==> src/rtl/ksa_bist_ctrl_if.sv <==
// ksa_bist_ctrl_if: adder drive/sample bus plus start/status of the KSA BIST engine
interface ksa_bist_ctrl_if;
  logic        start;
  logic [15:0] a_o;
  logic [15:0] b_o;
  logic        c_in_o;
  logic [15:0] sum_i;
  logic        c_out_i;
  logic        busy;
  logic        done;
  logic        pass;
  logic [15:0] err_count;
  logic [15:0] first_fail_idx;
  modport master (
    input  start, sum_i, c_out_i,
    output a_o, b_o, c_in_o, busy, done, pass, err_count, first_fail_idx
  );
  modport slave (
    output start, sum_i, c_out_i,
    input  a_o, b_o, c_in_o, busy, done, pass, err_count, first_fail_idx
  );
endinterface

==> src/rtl/ksa_bist_ctrl.sv <==
// ksa_bist_ctrl: BIST engine driving directed then LFSR vectors into a 16-bit adder and checking results
module ksa_bist_ctrl #(
  parameter int unsigned NUM_VECTORS   = 16,
  parameter int unsigned SETTLE_CYCLES = 1,
  parameter logic [15:0] SEED_A        = 16'hACE1,
  parameter logic [15:0] SEED_B        = 16'h1D0F
) (
  input logic             clk,
  input logic             rst_n,
  ksa_bist_ctrl_if.master bus
);
  typedef enum logic [1:0] {IDLE, APPLY, CHECK, DONE} state_t;
  localparam logic [15:0] L_SEED_A = (SEED_A == 16'h0) ? 16'hACE1 : SEED_A;
  localparam logic [15:0] L_SEED_B = (SEED_B == 16'h0) ? 16'hACE1 : SEED_B;
  localparam logic [15:0] L_LAST   = 16'(NUM_VECTORS - 1);
  localparam logic [15:0] L_SETTLE = 16'(SETTLE_CYCLES - 1);
  function automatic logic [15:0] lfsr_step(input logic [15:0] l);
    return {1'b0, l[15:1]} ^ (l[0] ? 16'hB400 : 16'h0);
  endfunction
  // vectors 0-2 are carry-chain corner cases; the rest come straight from the LFSRs
  function automatic logic [32:0] vec_of(input logic [15:0] i, input logic [15:0] la, input logic [15:0] lb);
    return (i == 16'd0) ? {16'hFFFF, 16'h0001, 1'b0} :
           (i == 16'd1) ? {16'hFFFF, 16'hFFFF, 1'b1} :
           (i == 16'd2) ? {16'hA701, 16'h9500, 1'b0} :
                          {la, lb, la[0] ^ lb[0]};
  endfunction
  state_t      r_state, w_next;
  logic [15:0] r_a, r_b, r_la, r_lb, r_idx, r_cnt, r_err, r_ffi;
  logic        r_cin;
  logic        w_start, w_settled, w_last, w_mis;
  logic [15:0] w_nidx, w_la_n, w_lb_n;
  logic [32:0] w_vec_n, w_vec0;
  logic [16:0] w_exp;
  assign w_start   = ((r_state == IDLE) || (r_state == DONE)) && bus.start;
  assign w_settled = r_cnt == L_SETTLE;
  assign w_last    = r_idx == L_LAST;
  assign w_nidx    = r_idx + 16'd1;
  // LFSRs step only on the way to vector 4+, so vector 3 sees the raw seeds
  assign w_la_n    = (w_nidx > 16'd3) ? lfsr_step(r_la) : r_la;
  assign w_lb_n    = (w_nidx > 16'd3) ? lfsr_step(r_lb) : r_lb;
  assign w_vec_n   = vec_of(w_nidx, w_la_n, w_lb_n);
  assign w_vec0    = vec_of(16'd0, L_SEED_A, L_SEED_B);
  assign w_exp     = {1'b0, r_a} + {1'b0, r_b} + {16'h0, r_cin};
  assign w_mis     = w_exp != {bus.c_out_i, bus.sum_i};
  always_ff @(posedge clk or negedge rst_n)
    if (!rst_n) r_state <= IDLE;
    else        r_state <= w_next;
  always_comb begin
    w_next = r_state;
    unique case (r_state)
      IDLE, DONE: w_next = bus.start ? APPLY : r_state;
      APPLY:      w_next = w_settled ? CHECK : APPLY;
      CHECK:      w_next = w_last ? DONE : APPLY;
      default:    w_next = IDLE;
    endcase
  end
  always_ff @(posedge clk or negedge rst_n)
    if (!rst_n) begin
      r_a   <= '0;
      r_b   <= '0;
      r_cin <= 1'b0;
      r_la  <= L_SEED_A;
      r_lb  <= L_SEED_B;
      r_idx <= '0;
      r_cnt <= '0;
      r_err <= '0;
      r_ffi <= 16'hFFFF;
    end else begin
      r_cnt <= ((r_state == APPLY) && !w_settled) ? r_cnt + 16'd1 : 16'd0;
      if (w_start) begin
        r_idx               <= '0;
        r_err               <= '0;
        r_ffi               <= 16'hFFFF;
        r_la                <= L_SEED_A;
        r_lb                <= L_SEED_B;
        {r_a, r_b, r_cin}   <= w_vec0;
      end else if (r_state == CHECK) begin
        if (w_mis && (r_err != 16'hFFFF)) r_err <= r_err + 16'd1;
        if (w_mis && (r_err == 16'h0))    r_ffi <= r_idx;
        if (!w_last) begin
          r_idx             <= w_nidx;
          r_la              <= w_la_n;
          r_lb              <= w_lb_n;
          {r_a, r_b, r_cin} <= w_vec_n;
        end
      end
    end
  assign bus.a_o            = r_a;
  assign bus.b_o            = r_b;
  assign bus.c_in_o         = r_cin;
  assign bus.busy           = (r_state == APPLY) || (r_state == CHECK);
  assign bus.done           = r_state == DONE;
  assign bus.pass           = (r_state == DONE) && (r_err == 16'h0);
  assign bus.err_count      = r_err;
  assign bus.first_fail_idx = r_ffi;
endmodule

==> src/flat_wrapper.sv <==
// flat-port wrapper written by rule: the top's interface ports become plain ports
module ksa_bist_ctrl_flat 
#(
  parameter int unsigned NUM_VECTORS   = 16,
  parameter int unsigned SETTLE_CYCLES = 1,
  parameter logic [15:0] SEED_A        = 16'hACE1,
  parameter logic [15:0] SEED_B        = 16'h1D0F
)
  (clk, rst_n, bus_start, bus_sum_i, bus_c_out_i, bus_a_o, bus_b_o, bus_c_in_o, bus_busy, bus_done, bus_pass, bus_err_count, bus_first_fail_idx);
  ksa_bist_ctrl_if bus_i ();
  input logic clk;
  input logic rst_n;
  input wire logic [$bits(bus_i.start)-1:0] bus_start;
  input wire logic [$bits(bus_i.sum_i)-1:0] bus_sum_i;
  input wire logic [$bits(bus_i.c_out_i)-1:0] bus_c_out_i;
  output wire logic [$bits(bus_i.a_o)-1:0] bus_a_o;
  output wire logic [$bits(bus_i.b_o)-1:0] bus_b_o;
  output wire logic [$bits(bus_i.c_in_o)-1:0] bus_c_in_o;
  output wire logic [$bits(bus_i.busy)-1:0] bus_busy;
  output wire logic [$bits(bus_i.done)-1:0] bus_done;
  output wire logic [$bits(bus_i.pass)-1:0] bus_pass;
  output wire logic [$bits(bus_i.err_count)-1:0] bus_err_count;
  output wire logic [$bits(bus_i.first_fail_idx)-1:0] bus_first_fail_idx;
  assign bus_i.start = bus_start;
  assign bus_i.sum_i = bus_sum_i;
  assign bus_i.c_out_i = bus_c_out_i;
  assign bus_a_o = bus_i.a_o;
  assign bus_b_o = bus_i.b_o;
  assign bus_c_in_o = bus_i.c_in_o;
  assign bus_busy = bus_i.busy;
  assign bus_done = bus_i.done;
  assign bus_pass = bus_i.pass;
  assign bus_err_count = bus_i.err_count;
  assign bus_first_fail_idx = bus_i.first_fail_idx;
  ksa_bist_ctrl #(.NUM_VECTORS(NUM_VECTORS), .SETTLE_CYCLES(SETTLE_CYCLES), .SEED_A(SEED_A), .SEED_B(SEED_B)) u_core (.clk(clk), .rst_n(rst_n), .bus(bus_i));
endmodule
==> config.mk <==
export PLATFORM = ihp-sg13g2
export DESIGN_NAME = ksa_bist_ctrl_flat
export DESIGN_NICKNAME = d
export VERILOG_FILES = /design/src/rtl/ksa_bist_ctrl_if.sv /design/src/rtl/ksa_bist_ctrl.sv /design/src/flat_wrapper.sv
export SDC_FILE = /design/constraint.sdc
export NUM_CORES = 1
export LEC_CHECK = 0
export BUFFER_PORTS_ARGS = -buffer_cell sg13g2_buf_2
export CORE_UTILIZATION = 59
export DETAILED_ROUTE_END_ITERATION = 16
export GPL_TIMING_DRIVEN = 0
export PLACE_DENSITY = 0.78
export SLEW_MARGIN = 0
export SYNTH_ARGS = -nofsm -noshare
export SYNTH_HDL_FRONTEND = slang
export SYNTH_SLANG_ARGS = --single-unit
==> constraint.sdc <==
create_clock -name clk -period 5.63 [get_ports clk]
set_input_delay 1.126 -clock clk [delete_from_list [all_inputs] [get_ports clk]]
set_output_delay 1.126 -clock clk [all_outputs]
set_load 0.01 [all_outputs]
==> out/results.tsv, run 1 <==
metric	value	unit
cts_made_buffers	49	
metal2_length	15.7	mm
grt_pass1_vias	7421	
initial_core_util	0.601	
hold_ws	0.307	ns
arrival	3.31	ns
path_delay_family	simple AND/OR/NAND/NOR gates	
use_metal2	0.291	
drv_fanout	1	
slowest_stage	nand4_1	
rsz0062_at_grt	false	
slowest_delay	0.27	ns
die_h	192	um
tapCellCount	0	
cts_buffer_depth	3	
drt_iter0_drc	580	
syn_inst	962	
nNetsFinal	1183	
slew_headroom	0.720	
wl	31.5	mm
via_per_inst	6.57	
critPathBufInv	4	
cts-root-buf	buf_8	
htreeDepth	5	
grt_pass1_wl	48.7	mm
port_buffers	87	
seq_area	6420	um2
max-cap-violations	0	
synth_most_common_cell	dfrbpq_1	
clk_latency	0.37	ns
synth_top_area_frac	0.439	
syn_avg_cell_area	15.2	um2
post-cts-setup-buffers	0	
setup_viol	0	
gr-usage-metal4	0.00651	
clkSlewWorstSetupHoldPaths	0.02	ns
drt_pre_antenna_iters	5	
dieWidth	192	um
crit_top_cell	nand4_1	
synth_area_leader_cell	dfrbpq_1	
worstMarginPinSlew	0.703	ns
yosys_warnings	1	
grt_use_metal3	0.168	
metal4_length	2.44	mm
synth_top_cells_by_count	dfrbpq_1, o21ai_1, inv_1	
period_needed	3.06	ns
multi_input_area	6690	um2
synthesis.area	14600	um2
drtAntennaViolNets	0	
wl_per_cell	27.0	um
worstSetupPathType	in2reg	
crit_fanout	8	
tns	0	ns
cp-start-kind	input pin	
synth_fp_nets	982	
maxSlewViolCount	0	
cts_hold_buf	0	
gp_congestion	0.489	
grt_use_total	0.113	
cts_tree	built	
finalCritPeriodShare	0.544	
fin_area	17400	um2
violations	fanout limit	
rows	41	
crit_chain	buf_2, xnor2_1, xnor2_1, mux2_1, nand4_1, nor4_2, nand4_1, nor4_2, nand4_1, nor2_2, nor3_1, buf_8, buf_16, buf_1, mux2_1	
synth-seq-area-share	0.439	
antenna_found_initial	0	
top_usage_layer	Metal2	
ys.flop_type	dfrbpq_1	
grt_start_max_net_pins	17	
design.die.area	37000	um2
cts_sinks	131	
core_area	24300	um2
io_pins	88	
ctsResizeCount	0	
synth-seq-cells	131	
overflow	0	
antenna_cells	0	
end_kind	flop	
status	finished with violations	
finalHoldViolations	0	
drc	0	
fillers	1156	
required	5.88	ns
fmax	0.327	GHz
synth_cell_types	36	
synthTopCellsByArea	dfrbpq_1, o21ai_1, xnor2_1	
worst_clock_skew	0.00572	ns
route.metal3.wl	13.3	mm
dp_hpwl	23.8	mm
area_growth	18.9	%
place_area	15900	um2
vias	7644	
hold_class	reg2reg	
drive_above_1_share	0.159	
## cells in the final DEF (no fill, tap or decap), drive strengths merged, types with 13 or more instances in the layout
master / synthesis / routed
dfrbpq: 131 / 131
and2: 21 / 21
nand2: 54 / 54
mux2: 32 / 32
inv: 92 / 95
a21oi: 54 / 54
nor4: 16 / 16
nor2: 79 / 79
buf: 85 / 284
xor2: 17 / 17
nand3: 63 / 63
nor3: 24 / 24
xnor2: 46 / 46
nand4: 19 / 19
a21o: 13 / 13
a22oi: 34 / 34
nand2b: 17 / 17
o21ai: 118 / 118
## cells by family after synthesis
kind of cell,synth area share
compound gates,0.148
flops,0.439
mux,0.0397
buf+inv,0.104
xor+xnor,0.0625
simple gates,0.207
## tightest hold or removal path, cell delays in order (launching register included)
cell,delay (ns)
dfrbpq_1,0.18
nand3_1,0.04
o21ai_1,0.04
## flip-flops by register name, summed over array words and instances, names as in the netlist
name / flops
u_core.bus.first_fail_idx: 16
u_core.bus.c_in_o: 1
u_core.r_lb: 16
u_core.bus.b_o: 16
u_core.r_idx: 16
u_core.r_cnt: 16
u_core.bus.err_count: 16
u_core.bus.a_o: 16
u_core.r_la: 16
u_core.r_state: 2
## path summary, 6_finish.rpt
check	start	endpoint	slack (ns)	depth (start not counted)
setup reg to reg	u_core.bus.a_o[0]$_DFFE_PN0P_	u_core.bus.first_fail_idx[8]$_DFFE_PN1P_	2.92	18
hold / removal	u_core.r_lb[7]$_DFFE_PN0P_	u_core.r_lb[7]$_DFFE_PN0P_	0.31	2
max in group asynchronous	rst_n	u_core.r_cnt[6]$_DFF_PN0_	3.72	5
hold reg to reg	u_core.r_lb[7]$_DFFE_PN0P_	u_core.r_lb[7]$_DFFE_PN0P_	0.31	2
min in group asynchronous	rst_n	u_core.r_idx[9]$_DFFE_PN0P_	1.26	3
setup / recovery	bus_sum_i[15]	u_core.bus.first_fail_idx[8]$_DFFE_PN1P_	2.57	15
## layer usage
layer / part of all wire / vias to the layer above
Metal1: - / 3779
Metal2: 0.50 / 3493
Metal3: 0.42 / 362
Metal4: 0.078 / 10
Metal5: 0.0014 / -
## stage by stage
stage,setup WS [ns],util,cells
6_report,2.57,0.715,1164
5_1_grt,2.40,0.715,1164
4_1_cts,2.56,0.715,1164
3_5_place_dp,2.18,0.653,1112
3_3_place_gp,2.39,0.634,1049
2_1_floorplan,2.82,-,962
## layout make-up
class,count,area share
multi-input cells,654,0.384
repair buffers,150,0.0717
clock inverters,3,0.000939
flip-flops and latches,131,0.369
plain buffers,85,0.0587
clock buffers,49,0.0865
inverters,92,0.0289
Power of run 1 is not shown: default switching activity piles up to over one toggle a cycle in this logic, so the estimate is an artifact.
==> inputs of run 2 (changes only) <==
--- a/config.mk
+++ b/config.mk
@@ -5,11 +5,12 @@
 export SDC_FILE = /design/constraint.sdc
 export NUM_CORES = 1
 export LEC_CHECK = 0
+export ABC_AREA = 1
 export BUFFER_PORTS_ARGS = -buffer_cell sg13g2_buf_2
-export CORE_UTILIZATION = 59
+export CORE_UTILIZATION = 53
 export DETAILED_ROUTE_END_ITERATION = 16
 export GPL_TIMING_DRIVEN = 0
-export PLACE_DENSITY = 0.78
+export PLACE_DENSITY = 0.75
 export SLEW_MARGIN = 0
 export SYNTH_ARGS = -nofsm -noshare
 export SYNTH_HDL_FRONTEND = slang
==> constraint.sdc (replaced) <==
create_clock -name clk -period 2.55 [get_ports clk]
set_input_delay 0.51 -clock clk [delete_from_list [all_inputs] [get_ports clk]]
set_output_delay 0.51 -clock clk [all_outputs]
set_load 0.01 [all_outputs]
==> out/results.tsv, run 2 <==
metric	value	unit
r2r_start	u_core.bus.err_count[1]$_DFFE_PN0P_	
cts_buffer_depth	3	
maxSlewViolCount	0	
crit_top_cell	buf_1	
synth_cell_types	28	
seq_area	6430	um2
io_pins	88	
layoutNonFillerInstCount	1218	
final_cell_mix	nand2_1, buf_1, inv_1	
hp-start	u_core.r_cnt[0]$_DFF_PN0_	
cts-root-buf	buf_8	
drv_fanout	1	
vias	7239	
worst_clock_skew	0.0242	ns
synthTopCellsByArea	dfrbpq_1, nand2_1, o21ai_1	
finalHoldViolations	0	
status	finished with violations	
synthesis.area	13100	um2
fmax	0.382	GHz
max-cap-violations	0	
clkSlewWorstSetupHoldPaths	0.03	ns
yosys_warnings	1	
antenna_found_initial	0	
overflow	0	
rows	41	
r2r_end	u_core.bus.err_count[3]$_DFFE_PN0P_	
core_area	24300	um2
worstSetupPathType	reg2reg	
leakage	592	nW
cts_tree	built	
layout_commonest_cell	nand2_1	
grt_pass1_wl	42.5	mm
synth-seq-area-share	0.490	
design.die.area	36900	um2
worstMarginPinSlew	0.394	ns
crit_path_end	u_core.bus.err_count[3]$_DFFE_PN0P_	
slowest_delay	0.21	ns
wl_per_cell	23.9	um
final_core_util	0.693	
ys.flop_type	dfrbpq_1	
drt_pre_antenna_iters	4	
drtAntennaViolNets	0	
slowest_stage	dfrbpq_2	
synth_top_cells_by_count	nand2_1, dfrbpq_1, inv_1	
grt_use_total	0.0981	
rr_worst_depth	31	
drt_iter0_drc	486	
violations	fanout limit, setup timing	
slew_headroom	0.843	
fillers	1135	
period_needed	2.62	ns
port_buffers	87	
synth_fp_nets	953	
syn_avg_cell_area	14.0	um2
multi_input_area	5700	um2
end_kind	flop	
area_growth	28.3	%
drc	0	
dp_hpwl	20.0	mm
wl	29.1	mm
hold_class	reg2reg	
setup_ws	-0.0676	ns
r2r_slack	-0.07	ns
setup_viol	17	
p_total	0.0101	W
grt_pass1_vias	6753	
clk_latency	0.38	ns
grt_start_max_net_pins	17	
via_per_inst	5.94	
syn_inst	933	
cp-start-kind	flop	
hold_ws	0.284	ns
die_h	192	um
nNetsFinal	1237	
placed_cells	1080	
antenna_cells	0	
synth-seq-cells	131	
required	2.79	ns
crit_fanout	4	
synth_most_common_cell	nand2_1	
initial_core_util	0.540	
arrival	2.86	ns
worst_ir_drop_vdd	18500	uV
finalCritPeriodShare	1.03	
cp-startpoint	u_core.bus.err_count[1]$_DFFE_PN0P_	
p_per_area	600	nW/um2
dieWidth	192	um
tapCellCount	0	
cts_sinks	131	
htreeDepth	5	
drive_above_1_share	0.186	
synth_area_leader_cell	dfrbpq_1	
gp_congestion	0.510	
synth_top_area_frac	0.490	
cts_made_buffers	49	
## run 2: per-layer routing
metal / part of all wire / wire, um / GRT usage / vias to the layer above
Metal1: - / - / - / 3666
Metal2: 0.49 / 14200 / 0.234 / 3292
Metal3: 0.45 / 13100 / 0.165 / 281
Metal4: 0.060 / 1760 / 0.000604 / 0
Metal5: 0 / 0 / 0 / -
## run 2: cell families after synthesis
family                 Yosys count  share of synthesized area
AO/OA/AOI/OAI                  143                      0.104
XOR/XNOR                        49                     0.0543
AND/OR/NAND/NOR                439                      0.270
buffers and inverters          171                     0.0819
flip-flops                     131                      0.490
## run 2: final cells by class
cell class | count | share of cell area
timing repair buffer | 233 | 0.120
clock inverter | 3 | 0.000972
sequential | 131 | 0.383
clock buffer | 49 | 0.0895
inverter | 134 | 0.0443
buffer | 37 | 0.0230
multi-input combinational | 631 | 0.339
## run 2: timing repair
item	4_1_cts	5_1_grt
pin swaps	5	23
gates resized for setup	21	58
hold buffers	0	0
setup endpoints to repair	71	81
setup buffers	7	80
## run 2: metrics by stage
stage	area, um2	TNS [ns]	setup WS (ns)
after CTS	15900	0	0.000751
after detailed placement	14300	-8.53	-0.277
after global placement	13900	0	0.0525
final	16800	-0.303	-0.0676
after global routing	16800	-3.05	-0.254
after floorplan	13100	0	0.422
## run 2: worst min-delay path by stage
stage | endpoint | slack [ns] | cells past startpoint
after floorplan | u_core.r_cnt[0]$_DFF_PN0_ | 0.26 | 1
after global placement | u_core.r_cnt[0]$_DFF_PN0_ | 0.27 | 1
after detailed placement | u_core.r_cnt[0]$_DFF_PN0_ | 0.27 | 1
after CTS | u_core.r_cnt[0]$_DFF_PN0_ | 0.28 | 1
after global routing | u_core.r_cnt[0]$_DFF_PN0_ | 0.29 | 1
final | u_core.r_cnt[0]$_DFF_PN0_ | 0.28 | 1
## run 2: report_power, final
group / internal [W] / total [W] / switching [W]
sequential: 0.00354 / 0.00376 / 0.000225
combinational: 0.00147 / 0.00369 / 0.00222
clock: 0.00186 / 0.00262 / 0.000760
## run 2: worst max-delay path, delay by kind of cell, from the launching register on
| kind | cells | cell delay (ns) |
|---|---|---|
| buffers and inverters | 27 | 1.93 |
| AND/OR/NAND/NOR | 3 | 0.28 |
| AO/OA/AOI/OAI | 1 | 0.10 |
| flip-flops | 1 | 0.21 |
(Power assumes the default switching activity.)
==> inputs of run 3 (changes only) <==
--- a/config.mk
+++ b/config.mk
@@ -7,10 +7,12 @@
 export LEC_CHECK = 0
 export ABC_AREA = 1
 export BUFFER_PORTS_ARGS = -buffer_cell sg13g2_buf_2
-export CORE_UTILIZATION = 53
+export CORE_ASPECT_RATIO = 0.7
+export CORE_UTILIZATION = 45
 export DETAILED_ROUTE_END_ITERATION = 16
 export GPL_TIMING_DRIVEN = 0
-export PLACE_DENSITY = 0.75
+export HOLD_SLACK_MARGIN = 0.1
+export PLACE_DENSITY = 0.65
 export SLEW_MARGIN = 0
 export SYNTH_ARGS = -nofsm -noshare
 export SYNTH_HDL_FRONTEND = slang
==> out/results.tsv, run 3 (same netlist as run 2, synthesis figures left out) <==
metric	value	unit
antenna_cells	0	
slowest_stage	dfrbpq_2	
worst_clock_skew	0.00885	ns
vias	6958	
grt_use_total	0.0909	
rsz0062_at_grt	true	
die_h	178	um
finalCritPeriodShare	0.975	
via_per_inst	5.79	
initial_core_util	0.460	
cts_hold_buf	0	
placed_cells	1081	
worstMarginPinSlew	0.434	ns
end_kind	flop	
clkSlewWorstSetupHoldPaths	0.02	ns
drv_fanout	1	
cts_tree	built	
area_growth	29.9	%
wl_per_cell	24.9	um
layoutNonFillerInstCount	1202	
violations	fanout limit	
cp-start-kind	flop	
drtAntennaViolNets	0	
rr_worst_depth	29	
grt_pass1_vias	7120	
fillers	1517	
route.metal3.wl	14.8	mm
dp_hpwl	22.0	mm
port_buffers	87	
grt_pass1_wl	45.0	mm
worstSetupPathType	reg2reg	
htreeDepth	5	
gp_congestion	0.501	
p_per_area	626	nW/um2
hp-start	u_core.r_cnt[0]$_DFF_PN0_	
max-cap-violations	0	
io_pins	88	
wl	29.9	mm
finalHoldViolations	0	
clk_latency	0.37	ns
cts-root-buf	buf_8	
fmax	0.402	GHz
crit_top_cell	buf_1	
critPathBufInv	16	
drc	0	
tns	0	ns
slowest_delay	0.20	ns
antenna_found_initial	0	
r2r_start	u_core.r_idx[1]$_DFFE_PN0P_	
path_delay_family	buffers and inverters	
slew_headroom	0.827	
cp-startpoint	u_core.r_idx[1]$_DFFE_PN0P_	
overflow	0	
drt_pre_antenna_iters	7	
layout_commonest_cell	nand2_1	
final_core_util	0.597	
place_area	14300	um2
drt_iter0_drc	406	
cts_sinks	131	
tapCellCount	0	
metal2_length	14.0	mm
final_cell_mix	nand2_1, inv_1, buf_1	
leakage	837	nW
period_needed	2.48	ns
status	finished with violations	
crit_fanout	3	
r2r_end	u_core.r_idx[15]$_DFFE_PN0P_	
drive_above_1_share	0.194	
worst_ir_drop_vdd	20600	uV
r2r_slack	0.07	ns
cts_buffer_depth	3	
core_area	28500	um2
required	2.79	ns
metal4_length	1.08	mm
dieWidth	239	um
maxSlewViolCount	0	
cts_made_buffers	49	
p_total	0.0106	W
fin_area	17000	um2
crit_path_end	u_core.r_idx[15]$_DFFE_PN0P_	
setup_viol	0	
rows	37	
design.die.area	42400	um2
grt_start_max_net_pins	17	
nNetsFinal	1221	
cp.depth	29	
arrival	2.72	ns
hold_class	reg2reg	
run 3: cell types whose count changed in the layout (fill, tap and decap cells not counted), moves of 4 or more:
cell	previous run	this run
buf_8	43	47
buf_2	102	96
nand2_1	209	205
nand2_2	24	28
buf_1	145	128
buf_4	13	9
buf_16	16	23
run 3: worst min path at each step:
stage	end	slack [ns]	cells after the start
after floorplan	u_core.r_cnt[0]$_DFF_PN0_	0.26	1
final	u_core.r_cnt[0]$_DFF_PN0_	0.29	1
after global routing	u_core.r_state[1]$_DFFE_PN0P_	0.27	2
after global placement	u_core.r_cnt[0]$_DFF_PN0_	0.28	1
after CTS	u_core.r_state[1]$_DFFE_PN0P_	0.28	2
after detailed placement	u_core.r_cnt[0]$_DFF_PN0_	0.27	1
run 3: worst register-to-register path: cells and delay by family, from the launching register on:
kind                      cells  stage delay (ns)
xor gates and xnor gates      1             0.12
AOI/OAI and AO/OA             1             0.05
buffers and inverters        16             1.03
and+or+nand+nor              11             0.96
DFF                           1             0.20
run 3: per-layer routing:
layer / GRT usage / share of wire / up-vias
Metal2: 0.197 / 0.47 / 3166
Metal1: - / - / 3628
Metal5: 0 / 0.00040 / -
Metal3: 0.168 / 0.49 / 161
Metal4: 0.000637 / 0.036 / 3
run 3: report_power, final:
group	internal, W	switching, W	total [W]
Combinational	0.00188	0.00236	0.00424
Clock	0.00186	0.000767	0.00263
Sequential	0.00354	0.000234	0.00377
Total	0.00727	0.00337	0.0106
run 3: stage by stage:
step / setup WS, ns / hold WS [ns]
2_1_floorplan: 0.422 / 0.260
3_3_place_gp: -0.0172 / 0.278
3_5_place_dp: -0.346 / 0.275
4_1_cts: 0.00337 / 0.275
5_1_grt: -0.122 / 0.272
6_report: 0.0650 / 0.285
run 3: layout make-up:
type                            count  area (um2)  share of cell area
Sequential cell                   131        6430               0.378
Multi-Input combinational cell    631        5730               0.337
Timing Repair Buffer              217        2070               0.122
Clock buffer                       49        1500              0.0885
Inverter                          134         742              0.0437
Clock inverter                      3        16.3            0.000961
Buffer                             37         506              0.0298
run 3: repair_timing:
item | in CTS | in global routing
setup buffers | 13 | 59
resized for setup | 27 | 82
cloned | 0 | 0
pin swaps | 10 | 29
endpoints found under the setup margin | 79 | 95
